--- config.mk ---
export PLATFORM = ihp-sg13g2
export DESIGN_NAME = mem_access_ctrl
export DESIGN_NICKNAME = d
export VERILOG_FILES = /design/src/rtl/mem_access_ctrl.sv
export SDC_FILE = /design/constraint.sdc
export NUM_CORES = 1
export LEC_CHECK = 0
export ABC_AREA = 1
export ABC_CLOCK_PERIOD_IN_PS = 1300
export BUFFER_PORTS_ARGS = -buffer_cell sg13g2_buf_2
export CORE_AREA = 25 25 156 159
export CTS_BUF_LIST = sg13g2_buf_8
export DETAILED_ROUTE_END_ITERATION = 10
export DIE_AREA = 0 0 181 184
export MAX_ROUTING_LAYER = Metal4
export PLACE_DENSITY = 0.93
export SYNTH_ARGS = -nofsm -noshare
export SYNTH_HDL_FRONTEND = slang
export SYNTH_SLANG_ARGS = --single-unit
--- constraint.sdc ---
create_clock -name clk -period 1.3 [get_ports clk]
set_input_delay 0.26 -clock clk [delete_from_list [all_inputs] [get_ports clk]]
set_output_delay 0.26 -clock clk [all_outputs]
set_load 0.02 [all_outputs]
--- src/rtl/mem_access_ctrl.sv ---
// Purpose : byte-addressed load/store requester for a word-organised data memory (big-endian lanes,
//           sub-word stores via read-modify-write, misaligned accesses aborted without a memory strobe).
// Latency : request accepted at edge T -> done at T+1 (misaligned), T+2 (SW), T+3 (load), T+4 (SB/SH).
// Backpressure: busy is high outside IDLE; requests presented while busy are dropped, not queued.
// Ports:
//   clk, rst_n                       clock, async active-low reset
//   req, req_write, req_size,        request strobe and attributes (sampled in IDLE only)
//   req_unsigned, req_addr, req_wdata
//   busy, done, misaligned, rdata    status, completion pulse, abort flag, formatted load data
//   mem_dira, mem_write_data,        data memory word address, write word, strobes, read data
//   mem_memwrite, mem_memread, mem_out
module mem_access_ctrl #(
  parameter int ADDR_W = 15
) (
  input  logic              clk,
  input  logic              rst_n,
  input  logic              req,
  input  logic              req_write,
  input  logic [1:0]        req_size,
  input  logic              req_unsigned,
  input  logic [ADDR_W+1:0] req_addr,
  input  logic [31:0]       req_wdata,
  output logic              busy,
  output logic              done,
  output logic              misaligned,
  output logic [31:0]       rdata,
  output logic [ADDR_W-1:0] mem_dira,
  output logic [31:0]       mem_write_data,
  output logic              mem_memwrite,
  output logic              mem_memread,
  input  logic [31:0]       mem_out
);

  typedef enum logic [2:0] {
    S_IDLE,
    S_RD,
    S_CAP,
    S_WR,
    S_DONE
  } state_t;

  state_t state, state_nxt;

  // Latched request attributes
  logic       wr_q;
  logic [1:0] size_q;
  logic       uns_q;
  logic [1:0] off_q;
  logic       mis_q;

  logic [31:0]       rdata_q;
  logic [ADDR_W-1:0] dira_q;
  logic [31:0]       wdat_q;

  // Request decode (IDLE only)
  logic req_is_word;
  logic req_mis;

  // Lane handling on the captured memory word
  logic [7:0]  lane8;
  logic [15:0] lane16;
  logic [31:0] load_fmt;
  logic [31:0] merged;

  // Size 1x is a full word; 01 is a halfword; 00 is a byte.
  assign req_is_word = req_size[1];
  assign req_mis     = ((req_size == 2'b01) && req_addr[0]) ||
                       (req_is_word && (req_addr[1:0] != 2'b00));

  // ---------------------------------------------------------------------------
  // FSM: state register
  // ---------------------------------------------------------------------------
  always_ff @(posedge clk or negedge rst_n) begin
    if (!rst_n) begin
      state <= S_IDLE;
    end else begin
      state <= state_nxt;
    end
  end

  // ---------------------------------------------------------------------------
  // FSM: next state and strobes
  // ---------------------------------------------------------------------------
  always_comb begin
    state_nxt    = state;
    busy         = 1'b1;
    done         = 1'b0;
    mem_memread  = 1'b0;
    mem_memwrite = 1'b0;
    case (state)
      S_IDLE: begin
        busy = 1'b0;
        if (req) begin
          if (req_mis) begin
            state_nxt = S_DONE;
          end else if (req_write && req_is_word) begin
            state_nxt = S_WR;
          end else begin
            state_nxt = S_RD;
          end
        end
      end
      S_RD: begin
        mem_memread = 1'b1;
        state_nxt   = S_CAP;
      end
      S_CAP: begin
        state_nxt = wr_q ? S_WR : S_DONE;
      end
      S_WR: begin
        mem_memwrite = 1'b1;
        state_nxt    = S_DONE;
      end
      S_DONE: begin
        done      = 1'b1;
        state_nxt = S_IDLE;
      end
      default: begin
        state_nxt = S_IDLE;
      end
    endcase
  end

  // Flag is only meaningful alongside done, so gate it there.
  assign misaligned = done & mis_q;

  // ---------------------------------------------------------------------------
  // Lane extraction and merge (big-endian: offset 0 is the MSB lane)
  // ---------------------------------------------------------------------------
  always_comb begin
    lane8 = 8'h00;
    case (off_q)
      2'd0:    lane8 = mem_out[31:24];
      2'd1:    lane8 = mem_out[23:16];
      2'd2:    lane8 = mem_out[15:8];
      default: lane8 = mem_out[7:0];
    endcase
    lane16 = off_q[1] ? mem_out[15:0] : mem_out[31:16];

    load_fmt = mem_out;
    if (size_q == 2'b00) begin
      load_fmt = {{24{~uns_q & lane8[7]}}, lane8};
    end else if (size_q == 2'b01) begin
      load_fmt = {{16{~uns_q & lane16[15]}}, lane16};
    end

    // wdat_q still holds the right-justified store data here; it is only
    // overwritten with the merged word on the CAP -> WR edge.
    merged = mem_out;
    if (size_q == 2'b00) begin
      case (off_q)
        2'd0:    merged[31:24] = wdat_q[7:0];
        2'd1:    merged[23:16] = wdat_q[7:0];
        2'd2:    merged[15:8]  = wdat_q[7:0];
        default: merged[7:0]   = wdat_q[7:0];
      endcase
    end else if (off_q[1]) begin
      merged[15:0] = wdat_q[15:0];
    end else begin
      merged[31:16] = wdat_q[15:0];
    end
  end

  // ---------------------------------------------------------------------------
  // Request latch, load result, and memory-side registers
  // ---------------------------------------------------------------------------
  always_ff @(posedge clk or negedge rst_n) begin
    if (!rst_n) begin
      wr_q    <= 1'b0;
      size_q  <= 2'b00;
      uns_q   <= 1'b0;
      off_q   <= 2'b00;
      mis_q   <= 1'b0;
      rdata_q <= '0;
      dira_q  <= '0;
      wdat_q  <= '0;
    end else begin
      if (state == S_IDLE && req) begin
        wr_q   <= req_write;
        size_q <= req_size;
        uns_q  <= req_unsigned;
        off_q  <= req_addr[1:0];
        mis_q  <= req_mis;
        dira_q <= req_addr[ADDR_W+1:2];
        wdat_q <= req_wdata;
      end
      if (state == S_CAP) begin
        if (wr_q) begin
          wdat_q <= merged;
        end else begin
          rdata_q <= load_fmt;
        end
      end
    end
  end

  assign rdata          = rdata_q;
  assign mem_dira       = dira_q;
  assign mem_write_data = wdat_q;

endmodule

## Word level (Yosys, flattened, before mapping)

Cells that the tools add are included.

| cells by class | value |
|---|---|
| equality and inequality tests | 11 |
| mux-type cells | 23 |
| bitwise logic cells | 5 |
| reduce and logical (&&, ||, !) cells | 12 |

Operators by type and width:

| operator | number |
|---|---|
| $mux 32 | 6 |
| $mux 16 | 3 |
| $mux 8 | 4 |
| $pmux 8 s3 | 1 |
| $pmux 3 s4 | 1 |
| $mux 3 | 3 |
| $ne 4x4->1 const B | 2 |
| $eq 2x1->1 const B | 3 |
| $eq 3x2->1 const B | 2 |
| $logic_and 1x1->1 | 4 |
| $logic_not 2->1 | 2 |
| $mux 1 | 4 |
| $reduce_and 2->1 | 2 |
| $and 1x1->1 | 3 |
| $eq 3x1->1 const B | 1 |
| $eq 3x3->1 const B | 1 |
| $logic_not 3->1 | 1 |
| $reduce_or 3->1 | 1 |
| $eq 2x2->1 const B | 1 |
| $mux 2 | 1 |
| $ne 2x2->1 const B | 1 |
| $not 1->1 | 2 |
| $reduce_bool 2->1 | 1 |
| $logic_or 1x1->1 | 1 |

| storage, ports and cells | value |
|---|---|
| register bits | 89 |
| input port bits | 88 |
| output and inout port bits | 84 |
| logic and storage cells | 62 |

## Longest topological paths before layout

| depth | value |
|---|---|
| depth in word-level cells | 6 |
| gate-level depth with buffers | 12 |
| mapped depth without buffers | 9 |

## Worst setup path before layout

OpenSTA, ideal clock, no wires.

| timing path | value |
|---|---|
| kind | reg-to-reg |
| start point | reg state[2] |
| end point | reg wdat_q[0] (netlist: mem_write_data[0]) |
| library setup time | 128 ps |
| data arrival time | 944 ps |
| required time | 1172 ps |
| slack | 227 ps |
| cell stages (with the launch flop) | 11 |
| path buffers | 3 |
| clock period less this slack | 1073 ps |
| cells stage by stage | dfrbpq_1 nor2_2 nand2_2 nor2b_2 buf_8 nor2_2 inv_4 o21ai_1 buf_8 buf_8 o21ai_1 |

| on the way | value |
|---|---|
| longest elaborated chain between the ends | 5 |
| elaborated cells on any way between the ends | 9 |
| classes of those cells | eq/ne: 3; mux: 3; reduce/logical: 3 |

RTL lines:

| item | line | text |
|---|---|---|
| from (decl) | 42 | `state_t state, state_nxt;` |
| from (signal assigned) | 77 | `state <= state_nxt;` |
| $logic_not 3->1 | 178 | `if (state == S_IDLE && req) begin` |
| $logic_and 1x1->1 | 178 |  |
| $mux 32 | 178 |  |
| $mux 32 | 188 | `if (wr_q) begin` |
| $mux 32 | 187 | `if (state == S_CAP) begin` |
| to (signal assigned) | 185 | `wdat_q <= req_wdata;` |
| to (signal assigned) | 189 | `wdat_q <= merged;` |
| to (decl) | 53 | `logic [31:0] wdat_q;` |

Several ways; a longest one is shown, not always the timed one.
A chain may end at the register's enable or synchronous reset.

## Worst setup path after layout

| timing path | value |
|---|---|
| start point | reg size_q[0] |
| end point | reg rdata_q[10] (netlist: rdata[10]) |

| on the way | value |
|---|---|
| longest elaborated chain between the ends | 3 |
| elaborated cells on any way between the ends | 4 |
| classes of those cells | eq/ne: 1; mux: 2; reduce/logical: 1 |

RTL lines:

| item | line | text |
|---|---|---|
| from (decl) | 46 | `logic [1:0] size_q;` |
| from (signal assigned) | 180 | `size_q <= req_size;` |
| $eq 2x1->1 | 143 | `end else if (size_q == 2'b01) begin` |
| $mux 32 | 143 |  |
| $mux 32 (*) | 141 | `if (size_q == 2'b00) begin` |
| to (signal assigned) | 191 | `rdata_q <= load_fmt;` |
| to (decl) | 51 | `logic [31:0] rdata_q;` |

Every way passes the cells marked *; elsewhere a longest branch is shown, timed or not.

==> key figures <==
Drt
  • ANT nets after route: 0
  • Via/cell ratio: 5.97
  • Post-Route WL: about 24000 um
  • Wire per inst: 29.3 um
  • Metal3 wire length: between 10000 and 15000 um
  • Metal2 wire length: between 10000 and 15000 um
  • Via Count: roughly 4900
  • Metal4 routed WL: approximately 1200 um
  • Starting DRT DRC Count: between 200 and 300
  • DRC: 0
  • First drt pass iteration count: 5

CTS
  • Clk buf depth: 2
  • Post-CTS Hold Fix Bufs: 0
  • CTS tree: done
  • Root buffer cell: buf_8
  • CTS Sinks: a little under 90
  • Clock Pin Slew Worst Setup and Hold Paths: 0.03 ns
  • # H-tree levels: 4
  • Worst-skew pair later-pin latency: between 0.2 and 0.25 ns
  • Cts bufs inserted: 17

Logic synthesis
  • Number of synthesized register bits: between 80 and 90
  • Yosys top cell by area: dfrbpq_1
  • Post-synth cell types: 26
  • Mapped Nets: a little under 700
  • Share of the synthesized area in the top cell type: about half
  • Synthesized area per cell: between 15 and 20 um2
  • YS warnings: 1
  • Synth Flop Type: dfrbpq_1
  • Register area share after synthesis: between 40% and 50%
  • Cells after Synth: a little under 600
  • Cell Area, Synth: 0.00887 mm2
  • Top cells by area, synth: dfrbpq_1 49%, nand2_1 9.8%, a21oi_1 5.8%

STA
  • Highest clock rate: 835 MHz
  • Tightest Pin Transition: around 0.24 ns
  • Fin. Hold Viols: 0
  • Slew HR: about nine tenths
  • Pins over their fanout limit: 1
  • Slew Limit Fails: 0
  • Final Skew: between 0.006 and 0.007 ns
  • Final period utilization: 92.1%
  • Hold WS: approximately 0.21 ns
  • Post-route minimum period: between 1 and 1.5 ns
  • Setup TNS: 0 ns
  • Final worst slack: ~0.10 ns
  • Setup-failing EPs final: 0

Final layout
  • Area delta synth->final: 25.4%
  • Share of layout cells above drive strength 1: between 20% and 30%
  • Multi-input logic area: between 0.003 and 0.004 mm2
  • Final Core Density: 64.4%
  • FILL cells: around 860
  • Layout Cells excl Fill: approximately 820
  • Layout Nets: 907
  • Register Area: roughly 0.0044 mm2
  • Ant diodes: 0

Floorplan
  • Tap Cells: 0
  • Die height: between 150 and 200 um
  • Std cell rows: 35
  • Io pins: between 150 and 200
  • Initial Util: about half
  • DIE WIDTH: ~180 um
  • Die area: between 0.03 and 0.04 mm2
  • Core Area: approximately 0.017 mm2

Global route
  • Vias in the first global route: 4923
  • Largest net degree at the start of global routing: 17
  • First-pass GRT wire length: roughly 36000 um
  • Total gr overflow: 0
  • Initial antenna violation count: 0
  • GRT Resource Usage Total: 13.5%

Run
  • Max cap viols: 0

Placement
  • Placer Congestion: approximately 0.75
  • Dpl ws: ~0.11 ns
  • Dpl hpwl: 20200 um
  • Placed Cells: around 800
  • IO Port Bufs: ~170

Setup path
  • Worst path required time: around 1.4 ns
  • CP Buf/Inv Count: 2
  • WP data arrival: roughly 1.3 ns
  • Worst setup SP type: flop
  • Slowest cell on crit path: dfrbpq_1
  • CP most frequent cell: nand2_1
  • CP Capture Type: flop
  • Crit-path leading delay family: simple AND/OR/NAND/NOR gates
  • Crit path largest cell delay: 0.20 ns
  • Crit-path cells: inv_1, nor2_1, nand2_2, buf_1, nand2_1, nand2_1, a21oi_1, a22oi_1
  • Critical path type: flop to flop
  • Crit path max fanout: 8

Power
  • Worst VDD drop: 18.6 mV
  • PwrDens: around 1200 mW/mm2
  • Leakage Power: between 400 and 500 nW

Run status
  • Status: finished with violations
  • Failing checks: fanout limit

Worst hold path
  • Worst min-delay path category: primary input to flop
area by class of cell:
cell class                      instances  share of cell area, %
Multi-Input combinational cell        418                   34.2
Clock inverter                          7                  0.343
Inverter                               42                   2.28
Timing Repair Buffer                  251                   20.4
Clock buffer                           17                   3.61
Sequential cell                        89                   39.2
cells in the final DEF (no fill, tap or decap):
master      n
nor2b_1    34
nor2_1     17
buf_8      21
nand2b_1   39
nand4_1     5
a21oi_1    57
nand2_1   120
nand3_1    27
and2_1      1
nor2b_2     1
inv_2       1
inv_1      45
and3_1      1
mux2_1     15
dfrbpq_1   89
buf_1      54
buf_2     187
inv_8       1
buf_4       6
nor3_2      1
nor3_1      3
nand2_2    10
nor2_2      6
a22oi_1    37
inv_4       2
o21ai_1    44
synthesized netlist by cell type (all sizes together), types with 15 or more instances:
master	n
a22oi	37
nor2b	35
dfrbpq	89
nor2	23
mux2	15
o21ai	44
inv	42
buf	37
a21oi	57
nand2b	39
nand3	27
nand2	130
routing by layer:
metal	part of all wire (%)	global-route usage (%)	vias to the layer above
Metal1	-	-	2501
Metal2	48	23.6	2191
Metal3	47	16.1	228
Metal4	5.0	0.0541	0
Metal5	0	-	-
state kept, by name, summed over array words and instances (netlist names):
name	cells
mem_write_data	32
off_q	2
state	3
size_q	2
uns_q	1
rdata	32
mem_dira	15
wr_q	1
mis_q	1
metrics by stage:
stage | power [mW] | area [um2]
floorplan | 9.43 | 8870
global placement | 11.2 | 10600
detailed placement | 11.4 | 10600
CTS | 13.1 | 11100
global route | 13.8 | 11100
finish | 13.1 | 11100
final timing paths:
| kind | endpoint | from | slack, ns | cells after the start |
|---|---|---|---|---|
| worst max-delay path | rdata[10]$_DFFE_PN0P_ | size_q[0]$_DFFE_PN0P_ | 0.10 | 8 |
| worst min-delay path | uns_q$_DFFE_PN0P_ | req_unsigned | 0.21 | 3 |
| worst max register to register | rdata[10]$_DFFE_PN0P_ | size_q[0]$_DFFE_PN0P_ | 0.10 | 8 |
| worst min register to register | rdata[1]$_DFFE_PN0P_ | rdata[1]$_DFFE_PN0P_ | 0.29 | 2 |
| max in group asynchronous | mem_write_data[20]$_DFF_PN0_ | rst_n | 0.59 | 3 |
| min in group asynchronous | rdata[21]$_DFFE_PN0P_ | rst_n | 0.30 | 1 |
timing repair:
| item | CTS | global route |
|---|---|---|
| setup endpoints to repair | 0 | 17 |
| resized for setup | 0 | 3 |
| setup buffers | 0 | 2 |
cells by family after synthesis:
kind of cell | Yosys count | share of synthesized area, %
buffers and inverters | 79 | 8.02
DFF | 89 | 49.2
AOI/OAI and AO/OA | 138 | 14.9
muxes | 15 | 3.07
and+or+nand+nor | 265 | 24.9
where the power goes:
group	internal, mW	switching (mW)	total [mW]
combinational	2.19	3.22	5.41
clock	0.968	0.715	1.68
sequential	5.51	0.518	6.03
total	8.67	4.45	13.1
worst register-to-register path, delay by kind of cell, from the launching register on:
family | cells | stage delay (ns)
buffers and inverters | 2 | 0.26
flip-flops | 1 | 0.20
AND/OR/NAND/NOR | 4 | 0.44
AO/OA/AOI/OAI | 2 | 0.18
Power figures use the tool's default switching activity.
